File: src/rtl/key_input_pkg.sv
// Shared types, default timing constants and sizing helper for the push-button conditioner.
package key_input_pkg;

  typedef enum logic [1:0] {
    IDLE,
    PRESS_WAIT,
    HELD,
    RELEASE_WAIT
  } key_state_e;

  localparam int unsigned DEF_TICK_DIV       = 10000;
  localparam int unsigned DEF_DEBOUNCE_TICKS = 20;
  localparam int unsigned DEF_LONG_TICKS     = 1000;

  // Bits needed to hold values 0..max_val, never less than one.
  function automatic int unsigned cnt_width(input int unsigned max_val);
    int unsigned w;
    w = $clog2(max_val + 1);
    return (w < 1) ? 1 : w;
  endfunction

endpackage

File: src/rtl/key_debounce_fsm.sv
// One key's debounce state machine with registered level/press/release outputs.
// Define KEY_LONG_PRESS_EN to add the hold counter and long-press pulse.
module key_debounce_fsm
  import key_input_pkg::*;
#(
  parameter int unsigned DEBOUNCE_TICKS = DEF_DEBOUNCE_TICKS,
  parameter int unsigned LONG_TICKS     = DEF_LONG_TICKS
) (
  input  logic clk,
  input  logic rst,
  input  logic tick_i,
  input  logic raw_i,
  output logic level_o,
  output logic press_o,
  output logic release_o,
  output logic long_o
);

  if (DEBOUNCE_TICKS < 1 || LONG_TICKS < 1) begin : g_bad_params
    $error("key_debounce_fsm: DEBOUNCE_TICKS and LONG_TICKS must be >= 1");
  end

  localparam int unsigned      CW       = cnt_width(DEBOUNCE_TICKS);
  localparam logic [CW-1:0]    CNT_LAST = CW'(DEBOUNCE_TICKS - 1);

  key_state_e    state_q, state_d;
  logic [CW-1:0] cnt_q, cnt_d;
  logic          level_q, level_d;
  logic          press_q, press_d;
  logic          release_q, release_d;

  // NOTE: every always_comb output gets a default first so no path leaves it unassigned (no latch).
  always_comb begin
    state_d   = state_q;
    cnt_d     = cnt_q;
    press_d   = 1'b0;
    release_d = 1'b0;
    case (state_q)
      IDLE: begin
        if (raw_i) begin
          state_d = PRESS_WAIT;
          cnt_d   = '0;
        end
      end
      PRESS_WAIT: begin
        // A level change beats a coincident tick: abandon without counting.
        if (!raw_i) begin
          state_d = IDLE;
          cnt_d   = '0;
        end else if (tick_i) begin
          if (cnt_q == CNT_LAST) begin
            state_d = HELD;
            cnt_d   = '0;
            press_d = 1'b1;
          end else begin
            cnt_d = cnt_q + 1'b1;
          end
        end
      end
      HELD: begin
        if (!raw_i) begin
          state_d = RELEASE_WAIT;
          cnt_d   = '0;
        end
      end
      RELEASE_WAIT: begin
        if (raw_i) begin
          state_d = HELD;
          cnt_d   = '0;
        end else if (tick_i) begin
          if (cnt_q == CNT_LAST) begin
            state_d   = IDLE;
            cnt_d     = '0;
            release_d = 1'b1;
          end else begin
            cnt_d = cnt_q + 1'b1;
          end
        end
      end
      default: begin
        state_d = IDLE;
        cnt_d   = '0;
      end
    endcase
    level_d = (state_d == HELD) || (state_d == RELEASE_WAIT);
  end

  // NOTE: sequential state uses non-blocking assignments so all flops update from pre-edge values.
  always_ff @(posedge clk or posedge rst) begin
    if (rst) begin
      state_q   <= IDLE;
      cnt_q     <= '0;
      level_q   <= 1'b0;
      press_q   <= 1'b0;
      release_q <= 1'b0;
    end else begin
      state_q   <= state_d;
      cnt_q     <= cnt_d;
      level_q   <= level_d;
      press_q   <= press_d;
      release_q <= release_d;
    end
  end

  assign level_o   = level_q;
  assign press_o   = press_q;
  assign release_o = release_q;

`ifdef KEY_LONG_PRESS_EN
  localparam int unsigned   HW        = cnt_width(LONG_TICKS);
  localparam logic [HW-1:0] HOLD_LAST = HW'(LONG_TICKS - 1);
  localparam logic [HW-1:0] HOLD_SAT  = HW'(LONG_TICKS);

  logic [HW-1:0] hold_q, hold_d;
  logic          long_q, long_d;

  // Saturating at LONG_TICKS guarantees a single long pulse per accepted press.
  always_comb begin
    hold_d = hold_q;
    long_d = 1'b0;
    if (state_q == PRESS_WAIT && state_d == HELD) begin
      hold_d = '0;
    end else if (tick_i && (state_q == HELD || state_q == RELEASE_WAIT) && hold_q != HOLD_SAT) begin
      hold_d = hold_q + 1'b1;
      long_d = (hold_q == HOLD_LAST);
    end
  end

  always_ff @(posedge clk or posedge rst) begin
    if (rst) begin
      hold_q <= '0;
      long_q <= 1'b0;
    end else begin
      hold_q <= hold_d;
      long_q <= long_d;
    end
  end

  assign long_o = long_q;
`else
  assign long_o = 1'b0;
`endif

endmodule

File: src/rtl/key_input_conditioner.sv
// Push-button conditioner: 2-flop synchronizer, shared ms-tick prescaler, one debounce FSM per key.
// Define KEY_LONG_PRESS_EN to enable the per-key long-press pulse on key_long.
module key_input_conditioner
  import key_input_pkg::*;
#(
  parameter int unsigned N_KEYS         = 2,
  parameter int unsigned TICK_DIV       = DEF_TICK_DIV,
  parameter int unsigned DEBOUNCE_TICKS = DEF_DEBOUNCE_TICKS,
  parameter int unsigned LONG_TICKS     = DEF_LONG_TICKS
) (
  input  logic              ADC_CLK_10,
  input  logic              rst,
  input  logic [N_KEYS-1:0] key_n,
  output logic [N_KEYS-1:0] key_level,
  output logic [N_KEYS-1:0] key_press,
  output logic [N_KEYS-1:0] key_release,
  output logic [N_KEYS-1:0] key_long,
  output logic              tick
);

  if (TICK_DIV < 2) begin : g_bad_params
    $error("key_input_conditioner: TICK_DIV must be >= 2");
  end

  localparam int unsigned   DW       = cnt_width(TICK_DIV - 1);
  localparam logic [DW-1:0] DIV_LAST = DW'(TICK_DIV - 1);

  logic [N_KEYS-1:0] sync1_q, sync2_q;
  logic [DW-1:0]     div_q, div_d;

  // NOTE: synchronizer flops reset to the released value so a reset never fabricates a press.
  always_ff @(posedge ADC_CLK_10 or posedge rst) begin
    if (rst) begin
      sync1_q <= '0;
      sync2_q <= '0;
    end else begin
      sync1_q <= ~key_n;
      sync2_q <= sync1_q;
    end
  end

  always_comb begin
    div_d = (div_q == DIV_LAST) ? '0 : div_q + 1'b1;
  end

  always_ff @(posedge ADC_CLK_10 or posedge rst) begin
    if (rst) begin
      div_q <= '0;
    end else begin
      div_q <= div_d;
    end
  end

  assign tick = (div_q == DIV_LAST);

  for (genvar k = 0; k < N_KEYS; k++) begin : g_key
    key_debounce_fsm #(
      .DEBOUNCE_TICKS (DEBOUNCE_TICKS),
      .LONG_TICKS     (LONG_TICKS)
    ) u_fsm (
      .clk       (ADC_CLK_10),
      .rst       (rst),
      .tick_i    (tick),
      .raw_i     (sync2_q[k]),
      .level_o   (key_level[k]),
      .press_o   (key_press[k]),
      .release_o (key_release[k]),
      .long_o    (key_long[k])
    );
  end

endmodule

File: config.mk
export PLATFORM = ihp-sg13g2
export DESIGN_NAME = key_input_conditioner
export DESIGN_NICKNAME = d
export VERILOG_FILES = /design/src/rtl/key_input_pkg.sv /design/src/rtl/key_debounce_fsm.sv /design/src/rtl/key_input_conditioner.sv
export SDC_FILE = /design/constraint.sdc
export NUM_CORES = 1
export LEC_CHECK = 0
export BUFFER_PORTS_ARGS = -buffer_cell sg13g2_buf_4
export CAP_MARGIN = 20
export CORE_UTILIZATION = 55
export CTS_CLUSTER_SIZE = 6
export DETAILED_ROUTE_END_ITERATION = 10
export GPL_ROUTABILITY_DRIVEN = 0
export PLACE_DENSITY = 0.77
export REMOVE_ABC_BUFFERS = 1
export SYNTH_ARGS = -nofsm -noshare
export SYNTH_HDL_FRONTEND = slang
export SYNTH_SLANG_ARGS = --single-unit
File: constraint.sdc
create_clock -name ADC_CLK_10 -period 3 [get_ports ADC_CLK_10]
set_input_delay 0.6 -clock ADC_CLK_10 [delete_from_list [all_inputs] [get_ports ADC_CLK_10]]
set_output_delay 0.6 -clock ADC_CLK_10 [all_outputs]
set_load 0.02 [all_outputs]
File: ihp-sg13g2_excerpts/config.mk
# Some lines of ihp-sg13g2/config.mk
# The design's config.mk overrides what is set with ?=.
export DONT_USE_CELLS += \
sg13g2_lgcp_1 \
sg13g2_sighold \
sg13g2_slgcp_1 \
sg13g2_dfrbp_2
export IO_PLACER_V ?= Metal2
export IO_PLACER_H ?= Metal3
export MIN_ROUTING_LAYER    ?= Metal2
export MAX_ROUTING_LAYER    ?= Metal5
File: ihp-sg13g2_excerpts/tech.lef
# Some lines of ihp-sg13g2/lef/sg13g2_tech.lef
LAYER Metal1
  TYPE ROUTING ;
  DIRECTION HORIZONTAL ;
  PITCH 0.42 ;
  WIDTH 0.16 ;
END Metal1
LAYER Metal2
  TYPE ROUTING ;
  DIRECTION VERTICAL ;
  PITCH 0.48 ;
  WIDTH 0.20 ;
END Metal2
LAYER Metal3
  TYPE ROUTING ;
  DIRECTION HORIZONTAL ;
  PITCH 0.42 ;
  WIDTH 0.20 ;
END Metal3
LAYER Metal4
  TYPE ROUTING ;
  DIRECTION VERTICAL ;
  PITCH 0.48 ;
  WIDTH 0.20 ;
END Metal4
LAYER Metal5
  TYPE ROUTING ;
  DIRECTION HORIZONTAL ;
  PITCH 0.42 ;
  WIDTH 0.20 ;
END Metal5
# Some lines of ihp-sg13g2/lef/sg13g2_stdcell.lef
SITE CoreSite
  CLASS CORE ;
  SIZE 0.48 BY 3.78 ;
END CoreSite
File: ihp-sg13g2_excerpts/setRC.tcl
# Some lines of ihp-sg13g2/setRC.tcl
# kohm/um and pF/um, for estimates until the routed wires are extracted.
set_layer_rc -layer Metal2 -resistance 2.53519E-03 -capacitance 1.69121E-04
set_layer_rc -layer Metal3 -resistance 1.54329E-03 -capacitance 1.82832E-04
set_layer_rc -layer Metal4 -resistance 6.31424E-04 -capacitance 1.66454E-04
set_layer_rc -layer Metal5 -resistance 6.84051E-04 -capacitance 8.57431E-05
set_wire_rc -signal -resistance 2.07259E-03 -capacitance 1.73072E-04
set_wire_rc -clock -resistance 2.48603E-03 -capacitance 1.44812E-04
File: ihp-sg13g2_excerpts/cells.lib
/* Parts of the Liberty data used for synthesis and timing (excerpt, values as in the source). It
   holds, for a selection of cell families, the type with the most instances after synthesis of run
   1. Some cells of the worst setup path after layout of run 1 are included. Delay tables are given
   for some arcs of that path. Everything else is left out. */
/* ihp-sg13g2/lib/sg13g2_stdcell_typ_1p20V_25C.lib */
library (sg13g2_stdcell_typ_1p20V_25C) {
  delay_model : table_lookup;
  capacitive_load_unit (1,pf);
  leakage_power_unit : "1pW";
  time_unit : "1ns";
  voltage_unit : "1V";
  nom_temperature : 25;
  nom_voltage : 1.2;
  operating_conditions (sg13g2_stdcell_typ_1p20V_25C) {
    process : 1;
    temperature : 25;
    voltage : 1.2;
  }
  lu_table_template (TIMING_DELAY_7x7ds1) {
    variable_1 : input_net_transition;
    variable_2 : total_output_net_capacitance;
  }
  cell (sg13g2_dfrbpq_1) {
    area : 48.9888;
    cell_leakage_power : 510.516;
    pin (Q) {
      direction : "output";
      function : "IQ";
      timing () {
        related_pin : "CLK";
        timing_sense : non_unate;
        timing_type : rising_edge;
        cell_fall (TIMING_DELAY_7x7ds1) {
          index_1 ("0.0186, 0.0966, 0.174, 0.3294, 0.6408, 1.263, 2.5074");
          index_2 ("0.001, 0.0234, 0.039, 0.0648, 0.108, 0.18, 0.3");
          values ( \
            "0.154285, 0.209118, 0.243731, 0.300859, 0.396453, 0.555453, 0.820278", \
            "0.191894, 0.246853, 0.281603, 0.338701, 0.434144, 0.593605, 0.857955", \
            "0.217177, 0.272107, 0.306819, 0.363899, 0.459339, 0.618299, 0.883161", \
            "0.253708, 0.308658, 0.343414, 0.400468, 0.495945, 0.654813, 0.919667", \
            "0.304544, 0.359502, 0.394272, 0.451322, 0.546755, 0.705678, 0.97054", \
            "0.373717, 0.428682, 0.463415, 0.520528, 0.615938, 0.774976, 1.03977", \
            "0.460282, 0.51517, 0.549932, 0.607023, 0.702482, 0.861511, 1.12629" \
          );
        }
      }
    }
    pin (CLK) {
      direction : "input";
      capacitance : 0.00276968;
    }
    pin (D) {
      direction : "input";
      capacitance : 0.00141962;
    }
    pin (RESET_B) {
      direction : "input";
      capacitance : 0.00508666;
    }
    ff (IQ,IQN) {
      clear : "RESET_B'";
      clocked_on : "CLK";
      next_state : "D";
    }
  }
  cell (sg13g2_inv_1) {
    area : 5.4432;
    cell_leakage_power : 63.0032;
    pin (Y) {
      direction : "output";
      function : "!(A)";
    }
    pin (A) {
      direction : "input";
      capacitance : 0.00286745;
    }
  }
  cell (sg13g2_nand3_1) {
    area : 9.072;
    cell_leakage_power : 87.1848;
    pin (Y) {
      direction : "output";
      function : "!(A*B*C)";
    }
    pin (A) {
      direction : "input";
      capacitance : 0.00287977;
    }
    pin (B) {
      direction : "input";
      capacitance : 0.00300949;
    }
    pin (C) {
      direction : "input";
      capacitance : 0.00297917;
    }
  }
  cell (sg13g2_nor2_1) {
    area : 7.2576;
    cell_leakage_power : 82.9235;
    pin (Y) {
      direction : "output";
      function : "!(A+B)";
    }
    pin (A) {
      direction : "input";
      capacitance : 0.00304068;
    }
    pin (B) {
      direction : "input";
      capacitance : 0.00291906;
    }
  }
  cell (sg13g2_or3_1) {
    area : 12.7008;
    pin (X) {
      direction : "output";
      function : "(A+B+C)";
      timing () {
        related_pin : "B";
        timing_sense : positive_unate;
        timing_type : combinational;
        cell_fall (TIMING_DELAY_7x7ds1) {
          index_1 ("0.0186, 0.0966, 0.174, 0.3294, 0.6408, 1.263, 2.5074");
          index_2 ("0.001, 0.0234, 0.039, 0.0648, 0.108, 0.18, 0.3");
          values ( \
            "0.128107, 0.203094, 0.240933, 0.300179, 0.396809, 0.556906, 0.823261", \
            "0.156272, 0.231527, 0.269774, 0.328907, 0.425563, 0.585704, 0.852069", \
            "0.177169, 0.254006, 0.292505, 0.351961, 0.448708, 0.608977, 0.87564", \
            "0.209146, 0.28931, 0.328312, 0.388304, 0.485781, 0.645965, 0.91237", \
            "0.253286, 0.340232, 0.380473, 0.440705, 0.538595, 0.699444, 0.966367", \
            "0.31122, 0.411361, 0.453286, 0.516435, 0.613602, 0.774322, 1.04102", \
            "0.38955, 0.50993, 0.557556, 0.623937, 0.725409, 0.886033, 1.15326" \
          );
        }
      }
    }
    pin (A) {
      direction : "input";
      capacitance : 0.00259423;
    }
    pin (B) {
      direction : "input";
      capacitance : 0.00252763;
    }
    pin (C) {
      direction : "input";
      capacitance : 0.00240308;
    }
  }
}
Cells and area after synthesis of run 1, for the excerpt's cell types:

Instances and area
* dfrbpq_1: count 36, area of all instances 1763.6 um2
* nand3_1: count 18, area of all instances 163.3 um2
* inv_1: count 13, area of all instances 70.8 um2
* nor2_1: count 11, area of all instances 79.8 um2
* or3_1: count 1, area of all instances 12.7 um2
* other types (22): count 102, area of all instances 1093.9 um2
* all cells: count 181, area of all instances 3184.1 um2

Slew, load and delay along the final worst setup path of run 1:

Extracted parasitics: loads include the wires, and delays are computed at the effective capacitance, not at the whole load.

* path type: reg-to-output
* launch clock arrival: 0.2208 ns

Arc by arc
* dfrbpq_1: pins CLK to Q, edge in and out rise to fall, wire delay to the input 0.0000 ns, input slew 0.0399 ns, output load 0.0311 pF, arc delay 0.2363 ns
* or4_1: pins A to X, edge in and out fall to fall, wire delay to the input 0.0002 ns, input slew 0.1006 ns, output load 0.0104 pF, arc delay 0.2501 ns
* or3_1: pins B to X, edge in and out fall to fall, wire delay to the input 0.0000 ns, input slew 0.0643 ns, output load 0.0131 pF, arc delay 0.1852 ns
* nor2_2: pins B to Y, edge in and out fall to rise, wire delay to the input 0.0002 ns, input slew 0.0645 ns, output load 0.0222 pF, arc delay 0.1151 ns
* buf_4: pins A to X, edge in and out rise to rise, wire delay to the input 0.0002 ns, input slew 0.1114 ns, output load 0.0219 pF, arc delay 0.1356 ns

* data arrival time: 1.1440 ns
* required time: 2.4000 ns
* path slack: 1.2560 ns

==> out/qor.csv, run 1 <==
metric;value;unit
floorplan.die_area;0.01234;sq mm
area_delta_synth_final;8.376;%
arrival;1.14;ns
path_depth;4;
yosys.area.top_type;dfrbpq_1;
cts_buffer_depth;2;
synth-seq-cells;36;
path_cells;or4_1, or3_1, nor2_2, buf_4;
drt_iter0_drc;71;
worst_pin_slew;0.3592;ns
grt_pass1_vias;1348;
hp-class;flip-flop to flip-flop;
wl_metal3;1.985;mm
ys_warn_count;1;
dp.final_hpwl;3.332;mm
portBuffers;10;
drv_fanout;0;
fillerInstances;271;
critical_path.startpoint_type;flip-flop;
syn_avg_cell_area;17.59;sq um
core_area;0.005412;sq mm
hold_end;sync2_q[0]$_DFF_PP0_;
antenna_found_initial;0;
total_power;0.0008868;W
final_nets;202;
drive_gt1_frac;0.1300;
io-pin-count;13;
crit_buf_inv;1;
grt_max_degree;9;
synth_common_cells;36 x dfrbpq_1, 18 x nand3_1, 16 x nand2_1, 13 x inv_1, 11 x nor2_1;
synth_cell_type_count;27;
skew;0.004672;ns
post-route-drc-count;0;
path_class;flip-flop to output pin;
antenna_left;0;
cts_root_buf;buf_4;
crit_family;simple AND/OR/NAND/NOR gates;
dieHeight;111.1;microns
reg2reg_slack;1.56;ns
synth_most_common_cell;dfrbpq_1;
post-cts-setup-buffer-count;0;
period_minus_slack;1.744;ns
cts_sinks;36;
postPlaceCellArea;0.003299;sq mm
numCtsBuffers;9;
std_cell_rows;19;
grt-ovfl-total;0;
max_slew_margin;0.8567;
vias;1300;
fmax;573.4;MHz
hold_ws;0.1976;ns
finalMaxSlewViolations;0;
dr.pass1.iters;4;
outcome;finished, final reports clean;
max_cap_viol_count;0;
rsz0062_at_grt;no;
start_util;0.5883;
syn-cell-area;0.003184;sq mm
nWellTaps;0;
fin_crit_sh;0.5813;
htreeDepth;3;
p_leak;137.8;nW
synthCells;181;
wl_metal4;71;microns
crit_slowest_cell;or4_1;
final_cell_area;0.003451;sq mm
ir_drop;0.8258;mV
fin_tns_setup;0;ns
cp_max_fo;6;
grt_first_pass_wirelength;7.754;mm
clk_pin_slew;0.04;ns
cts_tree;built;
critPathRequiredTime;2.40;ns
die_x;111.1;microns
end_kind;output pin;
power_density;257.0;mW/mm^2
synthTopCellsByArea;dfrbpq_1 55%, nand3_1 5.1%, nand2_1 3.6%;
r2r-end;g_key[1].u_fsm.cnt_q[1]$_DFFE_PP0P_;
wl_per_cell;22.66;microns
r2r_start;div_q[0]$_DFF_PP0_;
synth_ff_type;dfrbpq_1;
wirelength_metal2;2.476;mm
setup_violations;0;
min_path_cells;0;
clk_latency;0.22;ns
grt_use_total;0.05674;
hold_start;sync1_q[0]$_DFF_PP0_;
ctsHoldBuffers;0;
cp_slowest_stage_delay;0.25;ns
drt_wl_total;4.532;mm
ctsResizeCount;0;
final_hold_viol_count;0;
yosysSeqAreaShare;0.5539;
rr_worst_depth;5;
n_antenna_cell;0;
synth_top_area_frac;0.5539;
viasPerCell;6.500;
crit_start;div_q[4]$_DFF_PP0_;
## layout by cell type (no fill, tap or decap), types with 4 or more instances in the layout
cell type / synthesis / layout
a22oi_1: 4 / 4
xor2_1: 7 / 7
dfrbpq_1: 36 / 36
nor2_1: 11 / 11
nor3_1: 6 / 6
nand2_1: 16 / 16
and2_1: 8 / 8
buf_1: 9 / 5
o21ai_1: 9 / 9
nand3_1: 18 / 18
buf_4: 0 / 19
nand4_1: 9 / 9
nor4_2: 4 / 4
xnor2_1: 8 / 8
a21oi_1: 4 / 4
inv_1: 13 / 17
## per-stage QoR
| step | util | worst slack (ns) | instances |
|---|---|---|---|
| floorplan | - | 1.567 | 172 |
| detailed placement | 0.6095 | 1.504 | 187 |
| global route | 0.6376 | 1.160 | 200 |
| CTS | 0.6376 | 1.247 | 200 |
| global placement | 0.6095 | 1.536 | 187 |
| finish | 0.6376 | 1.256 | 200 |
## worst max-delay path by stage
stage / slack [ns] / to
floorplan: 1.57 / div_q[0]$_DFF_PP0_
global placement: 1.54 / g_key[0].u_fsm.cnt_q[2]$_DFFE_PP0P_
detailed placement: 1.50 / g_key[0].u_fsm.cnt_q[2]$_DFFE_PP0P_
CTS: 1.25 / tick
global route: 1.16 / tick
finish: 1.26 / tick
## registers in the layout (all words and copies together) (netlist names)
| signal | flops |
|---|---|
| div_q | 14 |
| g_key.u_fsm.cnt_q | 10 |
| g_key.u_fsm.level_o | 2 |
| g_key.u_fsm.press_o | 2 |
| g_key.u_fsm.release_o | 2 |
| g_key.u_fsm.state_q | 2 |
| sync1_q | 2 |
| sync2_q | 2 |
## power by group
group	total (W)	internal (W)	switching, W
combinational	0.0000180	0.00000530	0.0000127
sequential	0.000645	0.000644	0.00000176
clock	0.000223	0.000114	0.000109
total	0.000887	0.000763	0.000124
## layout make-up
type	instances	area (sq um)	share of cell area
clock inverter	4	21.77	0.006309
inverter	13	70.76	0.02050
multi-input combinational	121	1268	0.3675
clock buffer	9	130.6	0.03785
tie	2	14.52	0.004206
sequential	36	1764	0.5110
timing repair buffer	15	181.4	0.05258
## routing by layer
layer / vias to the layer above / track usage / part of all wire
Metal1: 685 / - / -
Metal2: 601 / 0.1441 / 0.55
Metal5: - / 0 / 0
Metal4: 0 / 0 / 0.016
Metal3: 14 / 0.08971 / 0.44
## cell families after synthesis
group           Yosys count  share of synthesized area
simple gates             87                     0.2678
flops                    36                     0.5539
buf+inv                  23                    0.04559
compound gates           17                    0.05067
xor+xnor                 15                    0.06838
mux                       2                    0.01140
other cells               1                   0.002279
## worst reg2reg max path, stage delays in order (launching register included)
cell and delay, ns:
dfrbpq_1 0.24, nand4_1 0.32, nor4_2 0.28, and2_1 0.26, nand4_1 0.16, o21ai_1 0.06
No activity file was read; power rests on OpenSTA's default activity.
==> inputs of run 2 (changes only) <==
==> constraint.sdc (replaced) <==
create_clock -name ADC_CLK_10 -period 1.81 [get_ports ADC_CLK_10]
set_input_delay 0.362 -clock ADC_CLK_10 [delete_from_list [all_inputs] [get_ports ADC_CLK_10]]
set_output_delay 0.362 -clock ADC_CLK_10 [all_outputs]
set_load 0.02 [all_outputs]
==> out/qor.csv, run 2 (synthesis gave the netlist of run 1 again) <==
metric;value;unit;change
antenna_found_initial;0;;unchanged
ctsResizeCount;0;;unchanged
max_slew_margin;0.8472;;was 0.8567
min_path_cells;0;;unchanged
arrival;1.13;ns;was 1.14 ns
crit_slowest_cell;or4_1;;unchanged
final_hold_viol_count;0;;unchanged
largest_register_ffs;14;;unchanged
cts_tree;built;;unchanged
nWellTaps;0;;unchanged
cts_sinks;36;;unchanged
setup_violations;0;;unchanged
wl_per_cell;22.41;microns;was 22.66 microns
die_x;111.1;microns;unchanged
dieHeight;111.1;microns;unchanged
post-cts-setup-buffer-count;0;;unchanged
clk_latency;0.22;ns;about the same
grt_max_degree;9;;unchanged
rr_worst_depth;5;;unchanged
drt_iter0_drc;111;;was 71
reg2reg_slack;0.44;ns;was 1.56 ns
cts_buffer_depth;2;;unchanged
grt-ovfl-total;0;;unchanged
core_area;0.005412;sq mm;unchanged
stdcell_count;203;;was 200
vias;1308;;was 1,300
htreeDepth;3;;unchanged
power_density;423.3;mW/mm^2;was 257.0 mW/mm^2
top_regs;div_q x14, g_key.u_fsm.cnt_q x10;;unchanged
dp.cells;190;;was 187
cts_root_buf;buf_4;;unchanged
r2r_start;div_q[4]$_DFF_PP0_;;was div_q[0]$_DFF_PP0_
fmax;669.2;MHz;
p_leak;137.0;nW;was 137.8 nW
n_antenna_cell;0;;unchanged
numCtsBuffers;9;;unchanged
path_cells;or4_1, or3_1, nor2_2, buf_4;;unchanged
end_kind;output pin;;unchanged
grt_use_total;0.05658;;was 0.05674
finalMaxSlewViolations;0;;unchanged
start_util;0.5883;;unchanged
portBuffers;10;;unchanged
drt_wl_total;4.550;mm;was 4.532 mm
mostFrequentLayoutCells;36 x dfrbpq_1, 19 x buf_4, 18 x nand3_1;;unchanged
fin_crit_sh;0.8256;;
path_class;flip-flop to output pin;;unchanged
post-route-drc-count;0;;unchanged
cp_max_fo;6;;unchanged
ctsHoldBuffers;0;;unchanged
drv_fanout;0;;unchanged
hold_start;sync1_q[1]$_DFF_PP0_;;was sync1_q[0]$_DFF_PP0_
std_cell_rows;19;;unchanged
r2r-end;g_key[0].u_fsm.level_o$_DFF_PP0_;;was g_key[1].u_fsm.cnt_q[1]$_DFFE_PP0P_
skew;0.008072;ns;was 0.004672 ns
io-pin-count;13;;unchanged
final_common_cell;dfrbpq_1;;unchanged
period_minus_slack;1.494;ns;
ir_drop;4.345;mV;was 0.8258 mV
critical_path.startpoint_type;flip-flop;;unchanged
regMostFlops;div_q;;unchanged
critPathRequiredTime;1.45;ns;was 2.40 ns
viasPerCell;6.443;;was 6.500
rsz0062_at_grt;no;;unchanged
cp_slowest_stage_delay;0.25;ns;about the same
grt_first_pass_wirelength;7.704;mm;was 7.754 mm
dr.pass1.iters;4;;unchanged
outcome;finished, final reports clean;;unchanged
antenna_left;0;;unchanged
grt_pass1_vias;1313;;was 1,348
drive_gt1_frac;0.1330;;was 0.1300
final_nets;205;;was 202
dp.final_hpwl;3.300;mm;was 3.332 mm
hold_end;sync2_q[1]$_DFF_PP0_;;was sync2_q[0]$_DFF_PP0_
floorplan.die_area;0.01234;sq mm;unchanged
worst_pin_slew;0.3831;ns;was 0.3592 ns
clk_pin_slew;0.04;ns;about the same
area_delta_synth_final;9.117;%;was 8.376%
hp-class;flip-flop to flip-flop;;unchanged
fin_tns_setup;0;ns;unchanged
max_cap_viol_count;0;;unchanged
run 2: changes by cell type in the layout (fill, tap and decap cells not counted), sizes merged:
cell	previous run	this run
buf	24	27
run 2: final cells by class:
type,instances,area (sq um)
fillers,277,1938
flip-flops and latches,36,1764
inverters,13,70.76
repair buffers,18,205.0
multi-input cells,121,1268
tie cells,2,14.52
clock buffers,9,130.6
clock inverters,4,21.77
run 2: critical path: cells and delay by family, from the launching register on:
| kind | cells | cell delay (ns) |
|---|---|---|
| DFF | 1 | 0.23 |
| buffers and inverters | 1 | 0.14 |
| and+or+nand+nor | 3 | 0.54 |
run 2: metal layers:
layer / up-vias / GRT usage / wire, microns
Metal1: 686 / - / -
Metal5: - / 0 / 0
Metal2: 597 / 0.1499 / 2477
Metal4: 0 / 0 / 108
Metal3: 25 / 0.08475 / 1964
run 2: worst max path at each step:
| stage | end | slack, ns | from | cells after the start |
|---|---|---|---|---|
| detailed placement | g_key[0].u_fsm.level_o$_DFF_PP0_ | 0.45 | div_q[4]$_DFF_PP0_ | 5 |
| CTS | tick | 0.31 | div_q[4]$_DFF_PP0_ | 4 |
| floorplan | g_key[1].u_fsm.level_o$_DFF_PP0_ | 0.57 | div_q[4]$_DFF_PP0_ | 5 |
| global placement | g_key[0].u_fsm.level_o$_DFF_PP0_ | 0.51 | div_q[4]$_DFF_PP0_ | 5 |
| finish | tick | 0.32 | div_q[4]$_DFF_PP0_ | 4 |
| global route | tick | 0.24 | div_q[8]$_DFF_PP0_ | 4 |
run 2: power breakdown:
group          internal, W  switching (W)
clock network     0.000189       0.000180
registers          0.00107     0.00000277
logic           0.00000966      0.0000223
total              0.00127       0.000205
run 2: stage by stage:
| stage | utilization | cell area (sq um) | setup WS (ns) | total power, W | hold WS (ns) |
|---|---|---|---|---|---|
| 3_5_place_dp | 0.6138 | 3322 | 0.4468 | 0.001113 | 0.1848 |
| 4_1_cts | 0.6420 | 3475 | 0.3143 | 0.001479 | 0.1969 |
| 5_1_grt | 0.6420 | 3475 | 0.2361 | 0.001521 | 0.1986 |
| 2_1_floorplan | - | 3117 | 0.5707 | 0.001101 | 0.1836 |
| 3_3_place_gp | 0.6138 | 3322 | 0.5125 | 0.001112 | 0.1842 |
| 6_report | 0.6420 | 3475 | 0.3157 | 0.001471 | 0.1957 |
==> inputs of run 3 (changes only) <==
--- a/config.mk
+++ b/config.mk
@@ -5,6 +5,7 @@
 export SDC_FILE = /design/constraint.sdc
 export NUM_CORES = 1
 export LEC_CHECK = 0
+export ABC_AREA = 1
 export BUFFER_PORTS_ARGS = -buffer_cell sg13g2_buf_4
 export CAP_MARGIN = 20
 export CORE_UTILIZATION = 55
==> constraint.sdc (replaced) <==
create_clock -name ADC_CLK_10 -period 1.45 [get_ports ADC_CLK_10]
set_input_delay 0.29 -clock ADC_CLK_10 [delete_from_list [all_inputs] [get_ports ADC_CLK_10]]
set_output_delay 0.29 -clock ADC_CLK_10 [all_outputs]
set_load 0.02 [all_outputs]
==> out/qor.csv, run 3 <==
metric;value;unit;change
outcome;finished, final reports clean;;unchanged
grt_pass1_vias;1305;;was 1,313
synthTopCellsByArea;dfrbpq_1 57%, nand2_1 6.8%, inv_1 6.7%;;was dfrbpq_1 55%, nand3_1 5.1%, nand2_1 3.6%
fin_crit_sh;0.9560;;
area_delta_synth_final;15.11;%;was 9.117%
synth_most_common_cell;inv_1;;was dfrbpq_1
r2r-end;div_q[13]$_DFF_PP0_;;was g_key[0].u_fsm.level_o$_DFF_PP0_
regArea;0.001771;sq mm;was 0.001764 sq mm
regMostFlops;div_q;;unchanged
grt_use_total;0.05443;;was 0.05658
yosys.area.top_type;dfrbpq_1;;unchanged
cts_tree;built;;unchanged
std_cell_rows;19;;unchanged
numCtsBuffers;9;;unchanged
cts_root_buf;buf_4;;unchanged
cts_sinks;36;;unchanged
dp.final_hpwl;3.193;mm;was 3.300 mm
io-pin-count;13;;unchanged
clk_latency;0.22;ns;about the same
arrival;1.50;ns;was 1.13 ns
critPathRequiredTime;1.56;ns;was 1.45 ns
setup_violations;0;;unchanged
worst_pin_slew;0.2299;ns;was 0.3831 ns
vias;1360;;was 1,308
viasPerCell;5.787;;was 6.443
antenna_found_initial;0;;unchanged
synth_comb_area_leader;simple AND/OR/NAND/NOR gates;;unchanged
min_path_cells;2;;was 0
drt_wl_total;4.429;mm;was 4.550 mm
drt_iter0_drc;113;;was 111
synthCells;198;;was 181
dieHeight;110.1;microns;was 111.1 microns
final_hold_viol_count;0;;unchanged
ys_warn_count;1;;unchanged
skew;0.003679;ns;was 0.008072 ns
max_slew_margin;0.9083;;was 0.8472
cts_buffer_depth;2;;unchanged
finalMaxSlewViolations;0;;unchanged
hp-class;primary input to flip-flop;;was flip-flop to flip-flop
utilization;0.6676;;was 0.6420
start_util;0.5800;;was 0.5883
synth_cell_type_count;22;;was 27
antenna_left;0;;unchanged
synthXorXnorAreaFrac;0.03747;;was 0.06838
synth_ff_type;dfrbpq_1;;unchanged
fillerInstances;257;;was 277
p_leak;131.2;nW;was 137.0 nW
nWellTaps;0;;unchanged
clk_pin_slew;0.04;ns;about the same
synth-seq-cells;36;;unchanged
portBuffers;10;;unchanged
top_regs;div_q x14, g_key.u_fsm.cnt_q x10;;unchanged
path_class;flip-flop to flip-flop;;was flip-flop to output pin
end_kind;flip-flop;;was output pin
post-place-ws;0.08752;ns;was 0.4468 ns
grt_first_pass_wirelength;7.221;mm;was 7.704 mm
crit_slowest_cell;dfrbpq_2;;was or4_1
ctsHoldBuffers;0;;unchanged
synthSimpleGateAreaFrac;0.2477;;was 0.2678
reg2reg_slack;0.06;ns;was 0.44 ns
period_minus_slack;1.386;ns;
critical_path.startpoint_type;flip-flop;;unchanged
cp_slowest_stage_delay;0.20;ns;was 0.25 ns
max_cap_viol_count;0;;unchanged
hold_end;sync1_q[0]$_DFF_PP0_;;was sync2_q[1]$_DFF_PP0_
synth_common_cells;38 x inv_1, 36 x dfrbpq_1, 29 x nand2_1, 17 x nor2_1, 14 x nand3_1;;was 36 x dfrbpq_1, 18 x nand3_1, 16 x nand2_1, 13 x inv_1, 11 x nor2_1
wl_per_cell;18.85;microns;was 22.41 microns
syn-cell-area;0.003099;sq mm;was 0.003184 sq mm
fmax;721.4;MHz;
r2r_start;div_q[1]$_DFF_PP0_;;was div_q[4]$_DFF_PP0_
grt_max_degree;9;;unchanged
final_nets;237;;was 205
largest_register_ffs;14;;unchanged
drive_gt1_frac;0.2043;;was 0.1330
setup_ws;0.06374;ns;was 0.3157 ns
dr.pass1.iters;4;;unchanged
core_area;0.005343;sq mm;was 0.005412 sq mm
post-route-drc-count;0;;unchanged
ir_drop;2.978;mV;was 4.345 mV
n_antenna_cell;0;;unchanged
synth_top_area_frac;0.5691;;was 0.5539
grt-ovfl-total;0;;unchanged
synthMuxAreaShare;0;;was 0.01140
multi_input_area;0.001078;sq mm;was 0.001268 sq mm
cp_max_fo;4;;was 6
floorplan.die_area;0.01211;sq mm;was 0.01234 sq mm
syn_avg_cell_area;15.65;sq um;was 17.59 sq um
drv_fanout;0;;unchanged
rr_worst_depth;10;;was 5
yosysSeqAreaShare;0.5691;;was 0.5539
synth_compound_area_frac;0.05327;;was 0.05067
hold_start;key_n[0];;was sync1_q[1]$_DFF_PP0_
htreeDepth;3;;unchanged
mostFrequentLayoutCells;39 x inv_1, 32 x dfrbpq_1, 28 x nand2_1;;was 36 x dfrbpq_1, 19 x buf_4, 18 x nand3_1
final_common_cell;inv_1;;was dfrbpq_1
power_density;513.2;mW/mm^2;was 423.3 mW/mm^2
die_x;110.1;microns;was 111.1 microns
path_cells;nand3_1, buf_2, nor3_2, nand4_1, buf_4, nor3_2, nand2_2, nor2b_2, nand3_1, nor2b_1;;was or4_1, or3_1, nor2_2, buf_4
run 3: cell types whose count changed in the layout (fill, tap and decap cells not counted), moves of 5 or more:
cell / previous run / this run
and2_1: 8 / 1
buf_1: 7 / 14
buf_2: 1 / 6
inv_1: 17 / 39
nand2_1: 16 / 28
nor3_2: 0 / 5
run 3: cell type report:
class | count | area share
flip-flops and latches | 36 | 0.4964
multi-input cells | 114 | 0.3021
repair buffers | 32 | 0.09512
inverters | 38 | 0.05951
clock buffers | 9 | 0.03662
clock inverters | 4 | 0.006104
tie cells | 2 | 0.004069
run 3: power breakdown:
part | switching, W | internal (W) | total, W
Combinational | 0.0000246 | 0.0000122 | 0.0000369
Sequential | 0.00000396 | 0.00133 | 0.00134
Clock | 0.000220 | 0.000235 | 0.000456
run 3: cells by family (layout without fill, tap and decap cells):
group,Yosys count,after routing
AOI/OAI and AO/OA,18,18
other,1,2
buffers and inverters,47,83
and+or+nand+nor,88,88
DFF,36,36
xor gates and xnor gates,8,8
run 3: routing by layer:
metal	part of all wire	wire, microns	vias to the layer above	global-route usage
Metal5	0	0	-	0
Metal4	0.037	166	0	0
Metal3	0.41	1801	39	0.07988
Metal2	0.56	2461	603	0.1467
Metal1	-	-	718	-
run 3: how the worst max path moves through the flow:
stage                                   start                               end
after floorplan            div_q[0]$_DFF_PP0_  g_key[1].u_fsm.level_o$_DFF_PP0_
after global placement    div_q[12]$_DFF_PP0_                              tick
after global routing       div_q[0]$_DFF_PP0_               div_q[13]$_DFF_PP0_
final                      div_q[1]$_DFF_PP0_               div_q[13]$_DFF_PP0_
after CTS                 div_q[10]$_DFF_PP0_                              tick
after detailed placement   div_q[0]$_DFF_PP0_  g_key[1].u_fsm.press_o$_DFF_PP0_
run 3: critical path: cells and delay by family (launching register included):
family	cells	cell delay (ns)
flip-flops	1	0.20
buffers and inverters	2	0.24
AND/OR/NAND/NOR	8	0.83
run 3: what timing repair did:
item | CTS | global route
setup endpoints to repair | 1 | 14
pin swaps | 1 | 5
setup buffers | 2 | 11
gates resized for setup | 3 | 12
run 3: metrics by stage:
step	TNS (ns)	instances	hold slack, ns	power (W)	area, sq um
after floorplan	0	190	0.1836	0.001371	3034
after global placement	0	209	0.1858	0.001387	3266
after detailed placement	0	209	0.1842	0.001388	3266
after CTS	0	224	0.1767	0.001841	3451
after global routing	-0.04452	235	0.1591	0.001889	3567
final	0	235	0.1867	0.001831	3567
